File: src/rtl/aes_key_schedule_if.sv
// ---------------------------------------------------------------------------
// aes_key_schedule_if
// Bundle of the key-load request and round-key stream of aes_key_schedule.
//   start    : begin expansion (honoured only while busy=0)
//   key_size : 0=AES-128, 1=AES-192, 2=AES-256, 3=reserved
//   key      : cipher key, left-aligned (word 0 = key[255:224])
//   busy     : expansion in progress
//   done     : one-cycle pulse after the last round-key handshake
//   rk_valid / rk_ready : round-key handshake
//   rk_data  : round key, word 0 in [127:96]
//   rk_idx   : round number 0..Nr
//   rk_last  : high with the round key whose rk_idx = Nr
// master = key consumer / controller side, slave = the expander.
// ---------------------------------------------------------------------------
interface aes_key_schedule_if;
    logic         start;
    logic [1:0]   key_size;
    logic [255:0] key;
    logic         busy;
    logic         done;
    logic         rk_valid;
    logic         rk_ready;
    logic [127:0] rk_data;
    logic [3:0]   rk_idx;
    logic         rk_last;

    modport master (
        output start, key_size, key, rk_ready,
        input  busy, done, rk_valid, rk_data, rk_idx, rk_last
    );

    modport slave (
        input  start, key_size, key, rk_ready,
        output busy, done, rk_valid, rk_data, rk_idx, rk_last
    );
endinterface

File: src/rtl/aes_key_schedule.sv
// ---------------------------------------------------------------------------
// aes_key_schedule
// Sequential AES-128/192/256 key expander. One 32-bit schedule word per
// clock; every fourth word completes a round key that is offered on a
// valid/ready stream. Production freezes while a completed round key is
// still waiting for the consumer.
// Ports:
//   clk, rst_n : clock, asynchronous active-low reset
//   bus        : aes_key_schedule_if.slave (start/key request, round-key stream)
//   rd_addr    : (AES_KEY_SCHEDULE_STORE_EN only) round-key store read address
//   rd_data    : (AES_KEY_SCHEDULE_STORE_EN only) registered read data, 1-cycle latency
// Parameter MAX_NK (4, 6 or 8): largest key in words; larger key_size requests
// are ignored.
// Optional feature macro: AES_KEY_SCHEDULE_STORE_EN adds a 15x128 round-key
// store written on every handshake, for reverse-order replay in decryption.
// ---------------------------------------------------------------------------
module aes_key_schedule #(
    parameter int MAX_NK = 8
) (
    input  logic                 clk,
    input  logic                 rst_n,
    aes_key_schedule_if.slave    bus
`ifdef AES_KEY_SCHEDULE_STORE_EN
    ,
    input  logic [3:0]           rd_addr,
    output logic [127:0]         rd_data
`endif
);

    localparam int IW = $clog2(MAX_NK);

    typedef enum logic [1:0] {ST_IDLE, ST_GEN, ST_DRAIN} state_t;

    state_t        state_q, state_d;
    logic [31:0]   win_q [MAX_NK];   // newest word at MAX_NK-1
    logic [95:0]   asm_q;            // first three words of the round key being built
    logic [5:0]    i_q;              // schedule word counter
    logic [3:0]    j_q;              // i mod Nk
    logic          first_q;          // i < Nk: still emitting raw key words
    logic [3:0]    nk_q, nr_q;
    logic [7:0]    rcon_q;
    logic [127:0]  rk_data_q;
    logic [3:0]    rk_idx_q;
    logic          rk_valid_q, rk_last_q, done_q;

    // ---------------- GF(2^8) helpers and S-box ----------------
    function automatic logic [7:0] xtime(input logic [7:0] a);
        return {a[6:0], 1'b0} ^ (a[7] ? 8'h1b : 8'h00);
    endfunction

    function automatic logic [7:0] gf_mul(input logic [7:0] a, input logic [7:0] b);
        logic [7:0] acc, p;
        acc = '0;
        p   = a;
        for (int k = 0; k < 8; k++) begin
            if (b[k]) acc = acc ^ p;
            p = xtime(p);
        end
        return acc;
    endfunction

    // Inverse as x^254 = x^2*x^4*...*x^128 (0 maps to 0), then the affine map.
    function automatic logic [7:0] sbox(input logic [7:0] x);
        logic [7:0] sq, inv;
        sq  = x;
        inv = 8'h01;
        for (int k = 1; k < 8; k++) begin
            sq  = gf_mul(sq, sq);
            inv = gf_mul(inv, sq);
        end
        return inv ^ {inv[6:0], inv[7]} ^ {inv[5:0], inv[7:6]}
                   ^ {inv[4:0], inv[7:5]} ^ {inv[3:0], inv[7:4]} ^ 8'h63;
    endfunction

    // ---------------- request decode ----------------
    logic [3:0]  req_nk;
    logic        req_legal;
    logic [31:0] key_w [8];

    always_comb begin
        // NOTE: every always_comb output gets a default first; a path that
        // leaves a variable unassigned would infer a latch.
        req_nk = 4'd0;
        case (bus.key_size)
            2'd0:    req_nk = 4'd4;
            2'd1:    req_nk = 4'd6;
            2'd2:    req_nk = 4'd8;
            default: req_nk = 4'd0;
        endcase
        for (int n = 0; n < 8; n++) key_w[n] = bus.key[255 - 32*n -: 32];
    end

    assign req_legal = (bus.key_size != 2'd3) && (req_nk <= 4'(MAX_NK));

    // ---------------- word generation ----------------
    logic [IW-1:0] old_idx;
    logic [31:0]   w_old, w_prev, sw_in, sw_out, w_new;
    logic          completes, handshake, advance, accept, load_rk, last_word;

    assign old_idx = IW'(MAX_NK - int'(nk_q));      // position of w[i-Nk]
    assign w_old   = win_q[old_idx];
    assign w_prev  = win_q[MAX_NK-1];
    // One shared group of four S-boxes: RotWord input on i%Nk==0, plain otherwise.
    assign sw_in   = (j_q == 4'd0) ? {w_prev[23:0], w_prev[31:24]} : w_prev;
    assign sw_out  = {sbox(sw_in[31:24]), sbox(sw_in[23:16]), sbox(sw_in[15:8]), sbox(sw_in[7:0])};

    always_comb begin
        w_new = w_old ^ w_prev;
        if (first_q)
            w_new = w_old;   // window was preloaded so the oldest slot walks the key
        else if (j_q == 4'd0)
            w_new = w_old ^ sw_out ^ {rcon_q, 24'h0};
        else if (nk_q == 4'd8 && j_q == 4'd4)
            w_new = w_old ^ sw_out;
    end

    assign completes = (i_q[1:0] == 2'd3);
    assign handshake = rk_valid_q && bus.rk_ready;
    assign advance   = (state_q == ST_GEN) && (!completes || !rk_valid_q || bus.rk_ready);
    assign accept    = (state_q == ST_IDLE) && bus.start && req_legal;
    assign load_rk   = advance && completes;
    assign last_word = (i_q == {nr_q, 2'b11});

    // ---------------- control FSM ----------------
    always_ff @(posedge clk or negedge rst_n) begin
        // NOTE: sequential state uses non-blocking assignments so every
        // register samples the values from before the edge.
        if (!rst_n) state_q <= ST_IDLE;
        else        state_q <= state_d;
    end

    always_comb begin
        state_d = state_q;
        case (state_q)
            ST_IDLE:  if (accept) state_d = ST_GEN;
            ST_GEN:   if (advance && last_word) state_d = ST_DRAIN;
            ST_DRAIN: if (handshake && rk_last_q) state_d = ST_IDLE;
            default:  state_d = ST_IDLE;
        endcase
    end

    // ---------------- datapath ----------------
    always_ff @(posedge clk or negedge rst_n) begin
        if (!rst_n) begin
            for (int k = 0; k < MAX_NK; k++) win_q[k] <= '0;
            asm_q      <= '0;
            i_q        <= '0;
            j_q        <= '0;
            first_q    <= 1'b0;
            nk_q       <= 4'd4;
            nr_q       <= '0;
            rcon_q     <= '0;
            rk_data_q  <= '0;
            rk_idx_q   <= '0;
            rk_valid_q <= 1'b0;
            rk_last_q  <= 1'b0;
            done_q     <= 1'b0;
        end else begin
            done_q <= (state_q == ST_DRAIN) && handshake && rk_last_q;

            if (accept) begin
                // Key word j lands at MAX_NK-Nk+j, so w[i-Nk] is key word i while i<Nk.
                for (int k = 0; k < MAX_NK; k++) begin
                    if (k + int'(req_nk) >= MAX_NK)
                        win_q[k] <= key_w[3'(k + int'(req_nk) - MAX_NK)];
                    else
                        win_q[k] <= '0;
                end
                i_q     <= '0;
                j_q     <= '0;
                first_q <= 1'b1;
                nk_q    <= req_nk;
                nr_q    <= req_nk + 4'd6;
                rcon_q  <= 8'h01;
            end else if (advance) begin
                for (int k = 0; k < MAX_NK-1; k++) win_q[k] <= win_q[k+1];
                win_q[MAX_NK-1] <= w_new;
                asm_q <= {asm_q[63:0], w_new};
                i_q   <= i_q + 6'd1;
                if (j_q == nk_q - 4'd1) begin
                    j_q     <= '0;
                    first_q <= 1'b0;
                end else begin
                    j_q <= j_q + 4'd1;
                end
                if (!first_q && j_q == 4'd0) rcon_q <= xtime(rcon_q);
            end

            if (load_rk) begin
                rk_valid_q <= 1'b1;
                rk_data_q  <= {asm_q, w_new};
                rk_idx_q   <= i_q[5:2];
                rk_last_q  <= (i_q[5:2] == nr_q);
            end else if (handshake) begin
                rk_valid_q <= 1'b0;
            end
        end
    end

    assign bus.busy     = (state_q != ST_IDLE);
    assign bus.done     = done_q;
    assign bus.rk_valid = rk_valid_q;
    assign bus.rk_data  = rk_data_q;
    assign bus.rk_idx   = rk_idx_q;
    assign bus.rk_last  = rk_last_q;

`ifdef AES_KEY_SCHEDULE_STORE_EN
    logic [127:0] store_mem [15];
    logic [14:0]  stored_q;

    // NOTE: the store array has no reset; stored_q marks which entries hold
    // a key from the current run, so unwritten entries never reach rd_data.
    always_ff @(posedge clk) begin
        if (handshake) store_mem[rk_idx_q] <= rk_data_q;
    end

    always_ff @(posedge clk or negedge rst_n) begin
        if (!rst_n) begin
            stored_q <= '0;
            rd_data  <= '0;
        end else begin
            if (accept)         stored_q <= '0;
            else if (handshake) stored_q[rk_idx_q] <= 1'b1;
            rd_data <= (rd_addr <= nr_q && stored_q[rd_addr]) ? store_mem[rd_addr] : '0;
        end
    end
`endif

endmodule

File: src/flat_wrapper.sv
// flat-port wrapper written by rule: the top's interface ports become plain ports
module aes_key_schedule_flat 
#(
    parameter int MAX_NK = 8
)
  (clk, rst_n, bus_start, bus_key_size, bus_key, bus_rk_ready, bus_busy, bus_done, bus_rk_valid, bus_rk_data, bus_rk_idx, bus_rk_last);
  aes_key_schedule_if bus_i ();
  input  logic clk;
  input  logic rst_n;
  input wire logic [$bits(bus_i.start)-1:0] bus_start;
  input wire logic [$bits(bus_i.key_size)-1:0] bus_key_size;
  input wire logic [$bits(bus_i.key)-1:0] bus_key;
  input wire logic [$bits(bus_i.rk_ready)-1:0] bus_rk_ready;
  output wire logic [$bits(bus_i.busy)-1:0] bus_busy;
  output wire logic [$bits(bus_i.done)-1:0] bus_done;
  output wire logic [$bits(bus_i.rk_valid)-1:0] bus_rk_valid;
  output wire logic [$bits(bus_i.rk_data)-1:0] bus_rk_data;
  output wire logic [$bits(bus_i.rk_idx)-1:0] bus_rk_idx;
  output wire logic [$bits(bus_i.rk_last)-1:0] bus_rk_last;
  assign bus_i.start = bus_start;
  assign bus_i.key_size = bus_key_size;
  assign bus_i.key = bus_key;
  assign bus_i.rk_ready = bus_rk_ready;
  assign bus_busy = bus_i.busy;
  assign bus_done = bus_i.done;
  assign bus_rk_valid = bus_i.rk_valid;
  assign bus_rk_data = bus_i.rk_data;
  assign bus_rk_idx = bus_i.rk_idx;
  assign bus_rk_last = bus_i.rk_last;
  aes_key_schedule #(.MAX_NK(MAX_NK)) u_core (.clk(clk), .rst_n(rst_n), .bus(bus_i));
endmodule
File: config.mk
export PLATFORM = ihp-sg13g2
export DESIGN_NAME = aes_key_schedule_flat
export DESIGN_NICKNAME = d
export VERILOG_FILES = /design/src/rtl/aes_key_schedule_if.sv /design/src/rtl/aes_key_schedule.sv /design/src/flat_wrapper.sv
export SDC_FILE = /design/constraint.sdc
export NUM_CORES = 2
export LEC_CHECK = 0
export ABC_CLOCK_PERIOD_IN_PS = 8400
export BUFFER_PORTS_ARGS = -buffer_cell sg13g2_buf_2
export CORE_ASPECT_RATIO = 0.6
export CORE_MARGIN = 30
export CORE_UTILIZATION = 59
export CTS_CLUSTER_DIAMETER = 30
export DETAILED_ROUTE_END_ITERATION = 8
export PLACE_DENSITY = 0.83
export SYNTH_ARGS = -nofsm -noshare
export SYNTH_HDL_FRONTEND = slang
export SYNTH_SLANG_ARGS = --single-unit
export TNS_END_PERCENT = 20
File: constraint.sdc
create_clock -name clk -period 8.4 [get_ports clk]
set_input_delay 0.42 -clock clk [delete_from_list [all_inputs] [get_ports clk]]
set_output_delay 0.42 -clock clk [all_outputs]
set_load 0.005 [all_outputs]
File: ihp-sg13g2_excerpts/config.mk
# Some lines of ihp-sg13g2/config.mk
# The design's config.mk overrides what is set with ?=.
export DONT_USE_CELLS += \
sg13g2_lgcp_1 \
sg13g2_sighold \
sg13g2_slgcp_1 \
sg13g2_dfrbp_2
export MIN_ROUTING_LAYER    ?= Metal2
export MAX_ROUTING_LAYER    ?= Metal5
File: ihp-sg13g2_excerpts/tech.lef
# Some lines of ihp-sg13g2/lef/sg13g2_tech.lef
LAYER Metal2
  TYPE ROUTING ;
  DIRECTION VERTICAL ;
  PITCH 0.48 ;
  WIDTH 0.20 ;
END Metal2
LAYER Metal3
  TYPE ROUTING ;
  DIRECTION HORIZONTAL ;
  PITCH 0.42 ;
  WIDTH 0.20 ;
END Metal3
LAYER Metal4
  TYPE ROUTING ;
  DIRECTION VERTICAL ;
  PITCH 0.48 ;
  WIDTH 0.20 ;
END Metal4
LAYER Metal5
  TYPE ROUTING ;
  DIRECTION HORIZONTAL ;
  PITCH 0.42 ;
  WIDTH 0.20 ;
END Metal5
# Some lines of ihp-sg13g2/lef/sg13g2_stdcell.lef
SITE CoreSite
  CLASS CORE ;
  SIZE 0.48 BY 3.78 ;
END CoreSite
File: ihp-sg13g2_excerpts/setRC.tcl
# Some lines of ihp-sg13g2/setRC.tcl
# kohm/um and pF/um, for estimates until the routed wires are extracted.
set_layer_rc -layer Metal2 -resistance 2.53519E-03 -capacitance 1.69121E-04
set_layer_rc -layer Metal3 -resistance 1.54329E-03 -capacitance 1.82832E-04
set_layer_rc -layer Metal4 -resistance 6.31424E-04 -capacitance 1.66454E-04
set_layer_rc -layer Metal5 -resistance 6.84051E-04 -capacitance 8.57431E-05
set_wire_rc -signal -resistance 2.07259E-03 -capacitance 1.73072E-04
set_wire_rc -clock -resistance 2.48603E-03 -capacitance 1.44812E-04
File: ihp-sg13g2_excerpts/cells.lib
/* Excerpt of the cell library that the flow read, with its values unchanged. It holds, for a
   selection of cell families, the type with the most instances after synthesis. It also covers part
   of the worst setup path after layout. Some of that path's arcs have their delay table, with only
   the index points near the path's slews and loads. Where several tables fit an arc's edges, the
   slowest sets its delay; tables that set no delay on this path are left out. Everything else is
   left out. */
/* ihp-sg13g2/lib/sg13g2_stdcell_typ_1p20V_25C.lib */
library (sg13g2_stdcell_typ_1p20V_25C) {
  delay_model : table_lookup;
  capacitive_load_unit (1,pf);
  leakage_power_unit : "1pW";
  time_unit : "1ns";
  voltage_unit : "1V";
  nom_temperature : 25;
  nom_voltage : 1.2;
  operating_conditions (sg13g2_stdcell_typ_1p20V_25C) {
    process : 1;
    temperature : 25;
    voltage : 1.2;
  }
  lu_table_template (TIMING_DELAY_7x7ds1) {
    variable_1 : input_net_transition;
    variable_2 : total_output_net_capacitance;
  }
  cell (sg13g2_a21oi_1) {
    area : 9.072;
    pin (Y) {
      direction : "output";
      function : "!((A1*A2)+B1)";
      max_capacitance : 0.3;
      timing () {
        related_pin : "A2";
        timing_sense : negative_unate;
        timing_type : combinational;
        cell_fall (TIMING_DELAY_7x7ds1) {
          index_1 ("0.0186, 0.0966, 0.174");
          index_2 ("0.001, 0.0234");
          values ( \
            "0.0437264, 0.138243", \
            "0.0725252, 0.175583", \
            "0.0914559, 0.207923" \
          );
        }
      }
    }
    pin (A1) {
      direction : "input";
      capacitance : 0.00301392;
    }
    pin (A2) {
      direction : "input";
      capacitance : 0.00304949;
    }
    pin (B1) {
      direction : "input";
      capacitance : 0.00287829;
    }
  }
  cell (sg13g2_nand2_1) {
    area : 7.2576;
    cell_leakage_power : 81.2456;
    pin (Y) {
      direction : "output";
      function : "!(A*B)";
      max_capacitance : 0.3;
    }
    pin (A) {
      direction : "input";
      capacitance : 0.00288593;
    }
    pin (B) {
      direction : "input";
      capacitance : 0.00297812;
    }
  }
  cell (sg13g2_nor2_1) {
    area : 7.2576;
    cell_leakage_power : 82.9235;
    pin (Y) {
      direction : "output";
      function : "!(A+B)";
      max_capacitance : 0.3;
    }
    pin (A) {
      direction : "input";
      capacitance : 0.00304068;
    }
    pin (B) {
      direction : "input";
      capacitance : 0.00291906;
    }
  }
  cell (sg13g2_o21ai_1) {
    area : 9.072;
    pin (Y) {
      direction : "output";
      function : "!((A1+A2)*B1)";
      max_capacitance : 0.3;
      timing () {
        related_pin : "A1";
        timing_sense : negative_unate;
        timing_type : combinational;
        cell_fall (TIMING_DELAY_7x7ds1) {
          index_1 ("0.0966, 0.174, 0.3294, 0.6408");
          index_2 ("0.001, 0.0234, 0.039");
          values ( \
            "0.0732122, 0.176555, 0.241735", \
            "0.089886, 0.206298, 0.274053", \
            "0.11147, 0.254549, 0.329951", \
            "0.137592, 0.328458, 0.419869" \
          );
        }
      }
    }
    pin (A1) {
      direction : "input";
      capacitance : 0.00337155;
    }
    pin (A2) {
      direction : "input";
      capacitance : 0.0033406;
    }
    pin (B1) {
      direction : "input";
      capacitance : 0.00320963;
    }
  }
  cell (sg13g2_or3_1) {
    area : 12.7008;
    pin (X) {
      direction : "output";
      function : "(A+B+C)";
      max_capacitance : 0.3;
      timing () {
        related_pin : "B";
        timing_sense : positive_unate;
        timing_type : combinational;
        cell_fall (TIMING_DELAY_7x7ds1) {
          index_1 ("0.0966, 0.174");
          index_2 ("0.001, 0.0234");
          values ( \
            "0.156272, 0.231527", \
            "0.177169, 0.254006" \
          );
        }
      }
    }
    pin (A) {
      direction : "input";
      capacitance : 0.00259423;
    }
    pin (B) {
      direction : "input";
      capacitance : 0.00252763;
    }
    pin (C) {
      direction : "input";
      capacitance : 0.00240308;
    }
  }
  cell (sg13g2_xnor2_1) {
    area : 14.5152;
    cell_leakage_power : 194.767;
    pin (Y) {
      direction : "output";
      function : "!(A^B)";
      max_capacitance : 0.3;
    }
    pin (A) {
      direction : "input";
      capacitance : 0.00562179;
    }
    pin (B) {
      direction : "input";
      capacitance : 0.00508831;
    }
  }
  cell (sg13g2_xor2_1) {
    area : 14.5152;
    pin (X) {
      direction : "output";
      function : "(A^B)";
      max_capacitance : 0.3;
      timing () {
        related_pin : "A";
        timing_sense : positive_unate;
        timing_type : combinational;
        when : "!B";
        cell_rise (TIMING_DELAY_7x7ds1) {
          index_1 ("0.0186, 0.0966, 0.174, 0.3294");
          index_2 ("0.001, 0.0234, 0.039");
          values ( \
            "0.0718354, 0.20564, 0.296091", \
            "0.108702, 0.241829, 0.332504", \
            "0.133612, 0.266107, 0.356604", \
            "0.170334, 0.302101, 0.392365" \
          );
        }
      }
    }
    pin (A) {
      direction : "input";
      capacitance : 0.00574527;
    }
    pin (B) {
      direction : "input";
      capacitance : 0.00513561;
    }
  }
}
# Cells and area after synthesis, for the excerpt's cell types
# synth_cell_usage
lib_cell	n	area_um2
xnor2_1	2235	32441.5
nor2_1	1214	8810.7
nand2_1	969	7032.6
a21oi_1	798	7239.5
o21ai_1	792	7185.0
xor2_1	544	7896.3
or3_1	91	1155.8
types not in the excerpt (34)	4947	73587.2
total	11590	145348.6

# Slew, load and delay along the final worst setup path
# With extracted wires. A load is pins plus wire; the timer also models wire resistance, so a delay can differ from the table's value at that load.
# layout_launch
kind	flip-flop to flip-flop
launch_clock_arrival_ns	0.3446
# layout_arcs
lib_cell	pins	edges	wire_delay_in_ns	input_slew_ns	load_cap_pF	arc_delay_ns
dfrbpq_1	CLK->Q	rise->rise	0.0000	0.0290	0.0744	0.3656
buf_2	A->X	rise->rise	0.0050	0.3037	0.0858	0.2760
xor2_1	A->X	rise->rise	0.0004	0.1814	0.0122	0.2014
a21oi_1	A2->Y	rise->fall	0.0002	0.1346	0.0227	0.1877
or3_1	B->X	fall->fall	0.0006	0.1632	0.0172	0.2295
and3_2	C->X	fall->fall	0.0004	0.0794	0.0205	0.1424
nor2_1	A->Y	fall->rise	0.0005	0.0476	0.0207	0.1682
buf_2	A->X	rise->rise	0.0001	0.1849	0.0234	0.1558
xor2_1	B->X	rise->rise	0.0001	0.0618	0.0196	0.1997
o21ai_1	A1->Y	rise->fall	0.0004	0.1842	0.0127	0.1529
a22oi_1	B1->Y	fall->rise	0.0001	0.1073	0.0152	0.1787
o21ai_1	A1->Y	rise->fall	0.0003	0.1655	0.0137	0.1531
(+54 left out)	-	-	-	-	-	-
xnor2_1	B->Y	rise->rise	0.0001	0.1088	0.0101	0.1364
xnor2_1	B->Y	rise->rise	0.0002	0.1226	0.0033	0.1145
buf_2	A->X	rise->rise	0.0000	0.0734	0.0354	0.1348
xor2_1	A->X	rise->rise	0.0015	0.0820	0.0092	0.1504
xnor2_1	A->Y	rise->rise	0.0001	0.1082	0.0260	0.2372
xor2_1	B->X	rise->rise	0.0009	0.2365	0.0174	0.2355
xnor2_1	A->Y	rise->rise	0.0004	0.1784	0.0178	0.2107
xnor2_1	B->Y	rise->rise	0.0003	0.2000	0.0120	0.1771
a21oi_2	A2->Y	rise->fall	0.0002	0.1474	0.0126	0.1098
or2_2	B->X	fall->fall	0.0004	0.0953	0.0277	0.1935
buf_2	A->X	fall->fall	0.0002	0.0701	0.0213	0.1124
a22oi_1	B2->Y	fall->rise	0.0007	0.0455	0.0060	0.0888
# layout_path_end
arrival_ns	11.5574
t_required_ns	8.6038
setup_slack_ns	-2.9536

==> reports/metrics.yaml <==
worstPathMaxFanout: 8
fp-row-count: 101
skew_ns: 0.0308
clock_latency_ns: 0.37
grtUsageTotal_pct: 21.1
grt_setup_unrepaired: "true"
synthesis.nets: 11852
cpMaxStageDelayCell: "dfrbpq_1"
grt_overflow: 0
drv_fanout: 1
cpMostUsedCell: "xnor2_1"
fillers: 9539
globalplace.congestion: 0.631
wl_per_cell_um: 38.9
crit_type: "flip-flop to flip-flop"
synth_area_leader_cell: "xnor2_1"
ys_types: 41
hold_path.startpoint: "bus_key[234]"
ios: 398
r2r-start: "u_core.w_prev[22]$_DFFE_PN0P_"
netlist_area_um2: 145000
critPathTopFamily: "XOR/XNOR gates"
taps: 0
drive_gt1_share_pct: 12.2
htreeDepth: 4
hold_viol: 0
port_buffers: 397
crit_buf_inv: 20
path_depth: 77
ys_seq_area_share_pct: 17.3
fmax_mhz: 88.1
synth_cells: 11590
violations: "max-fanout violations, negative setup slack"
start_util_pct: 59.5
routed_wl_um: 586000
cts.path.max_buffers: 3
die_y_um: 444
min_period_ns: 11.35
drv_slew: 0
cts_tree: "built"
antenna_left: 0
antenna_found_initial: 1
crit_end: "u_core.w_prev[27]$_DFFE_PN0P_"
crit_required_ns: 8.60
synth_top_area_share_pct: 22.3
drt_iter0_drc: 17728
dr.pass1.iters: 9
whs_ns: 0.279
setup_tns_ns: -240.31
die_w_um: 701
vias_per_cell: 7.57
tightest_slew_ns: 0.668
multi_input_area_um2: 106000
status: "finished, violations left"
hold_class: "input pin to flip-flop"
cp-start-kind: "flip-flop"
cp-end-kind: "flip-flop"
drcViolationCount: 0
clock_sinks: 514
hpwlAfterDp_um: 378000
setup_viol_count_final: 96
crit_arrival_ns: 11.56
r2r_slack_ns: -2.95
cts.clk_slew.worst_paths_ns: 0.03
cts_root_buf: "buf_16"
first_global_vias: 100118
worst_slack_ns: -2.95
regArea_um2: 25200
maxCapViolCount: 0
yosys_warnings: 1
fin_crit_sh_pct: 135
grt_max_degree: 17
fin_nets: 15240
r2r_cells: 77
synth_seq_cells: 514
slowest_delay_ns: 0.37
synth.avg_cell_area_um2: 12.5
dieArea_um2: 311000
syn_to_final_growth_pct: 23.0
startpoint: "u_core.w_prev[22]$_DFFE_PN0P_"
vias: 113934
coreArea_um2: 244000
r2r-end: "u_core.w_prev[27]$_DFFE_PN0P_"
maxSlewHeadroom_pct: 73.4
synthTopCellsByArea: "xnor2_1 22%, dfrbpq_1 17%, nor2_1 6.1%"
cts_buffers: 105
grt_pass1_wl_um: 779000
area by class of cell:
| cell class | count | area share [%] |
|---|---|---|
| Antenna cell | 2 | 0.00609 |
| Clock buffer | 135 | 3.29 |
| Clock inverter | 35 | 0.142 |
| Inverter | 265 | 0.818 |
| Multi-Input combinational cell | 9315 | 59.2 |
| Sequential cell | 514 | 14.1 |
| Timing Repair Buffer | 4777 | 22.5 |
cells in the mapped netlist:
cell type / count
xnor2_1: 2235
nor2_1: 1214
nand2_1: 969
a21oi_1: 798
o21ai_1: 792
buf_1: 783
xor2_1: 544
dfrbpq_1: 514
mux2_1: 464
buf_2: 453
a22oi_1: 368
nand3_1: 317
inv_1: 260
nor3_1: 260
and2_1: 227
buf_4: 201
a221oi_1: 197
nand2b_1: 158
a21o_1: 152
nor2b_1: 122
and3_1: 98
or3_1: 91
or2_1: 58
buf_8: 56
nand3b_1: 50
nand4_1: 44
nor4_1: 44
mux4_1: 33
and4_1: 26
or4_1: 17
a21oi_2: 10
and3_2: 9
nor3_2: 6
inv_2: 5
nand2_2: 5
buf_16: 3
nor2_2: 3
nand2b_2: 1
nor2b_2: 1
nor4_2: 1
or3_2: 1
worst min-delay path, stage by stage:
cell and delay (ns):
buf_2 0.08, nand2_1 0.04, a22oi_1 0.05
state kept, by name (all words and copies together) (netlist names):
register	cells
u_core.asm_q	96
u_core.bus.done	1
u_core.bus.rk_data	128
u_core.bus.rk_idx	4
u_core.bus.rk_last	1
u_core.bus.rk_valid	1
u_core.first_q	1
u_core.i_q	6
u_core.j_q	4
u_core.nk_q	3
u_core.nr_q	3
u_core.rcon_q	8
u_core.state_q	2
u_core.w_prev	32
u_core.win_q	224
layer usage:
layer	vias to the layer above	wire (um)	global-route usage, %
Metal1	45490	-	-
Metal4	2414	128000	6.69
Metal3	16024	233000	33.0
Metal5	-	22100	1.26
Metal2	50006	203000	45.2
through the flow:
step	instance area, um2	std cells	setup slack, ns	util, %
2_1_floorplan	145000	11590	-0.728	-
3_3_place_gp	165000	14161	-1.36	67.4
3_5_place_dp	165000	14162	-1.76	67.4
4_1_cts	176000	14813	-1.24	72.1
5_1_grt	179000	15042	-3.09	73.1
6_report	179000	15043	-2.95	73.1
placed cells by master, fill, tap and decap left out, drive strengths merged:
master	netlist	routed
or4	17	17
xnor2	2235	2235
mux2	464	464
antennanp	0	2
nand2	974	974
nand2b	159	159
xor2	544	544
inv	265	300
a21oi	808	808
o21ai	792	792
and3	107	107
a22oi	368	368
buf	1496	4912
nor3	266	266
or3	92	92
nor4	45	45
mux4	33	33
and4	26	26
nand3	317	317
a21o	152	152
nand3b	50	50
nor2b	123	123
a221oi	197	197
nor2	1217	1217
and2	227	227
nand4	44	44
or2	58	58
dfrbpq	514	514
how the worst min path moves through the flow:
stage                                               endpoint  slack, ns  depth (start not counted)
final                          u_core.win_q[234]$_DFFE_PN0P_       0.28                          3
after global routing           u_core.win_q[234]$_DFFE_PN0P_       0.21                          3
after CTS                      u_core.win_q[216]$_DFFE_PN0P_       0.17                          3
after detailed placement  u_core.bus.rk_data[62]$_DFFE_PN0P_       0.28                          2
after global placement    u_core.bus.rk_data[41]$_DFFE_PN0P_       0.27                          2
after floorplan           u_core.bus.rk_data[27]$_DFFE_PN0P_       0.27                          2
cell families after synthesis:
| family | synth area share, % |
|---|---|
| AND/OR/NAND/NOR | 21.5 |
| XOR/XNOR | 27.8 |
| AO/OA/AOI/OAI | 16.1 |
| buffers and inverters | 10.7 |
| flip-flops | 17.3 |
| multiplexers | 6.66 |
timing repair:
item / CTS / global route
cloned: 0 / 0
setup buffers: 490 / 247
hold buffers: 0 / 0
pin swaps: 635 / 485
gates resized for setup: 391 / 184
endpoints found under the setup margin: 96 / 96
Power is left out: the tool's default activity adds up to more than one toggle a clock period on the data nets, which glitch-free logic cannot reach.
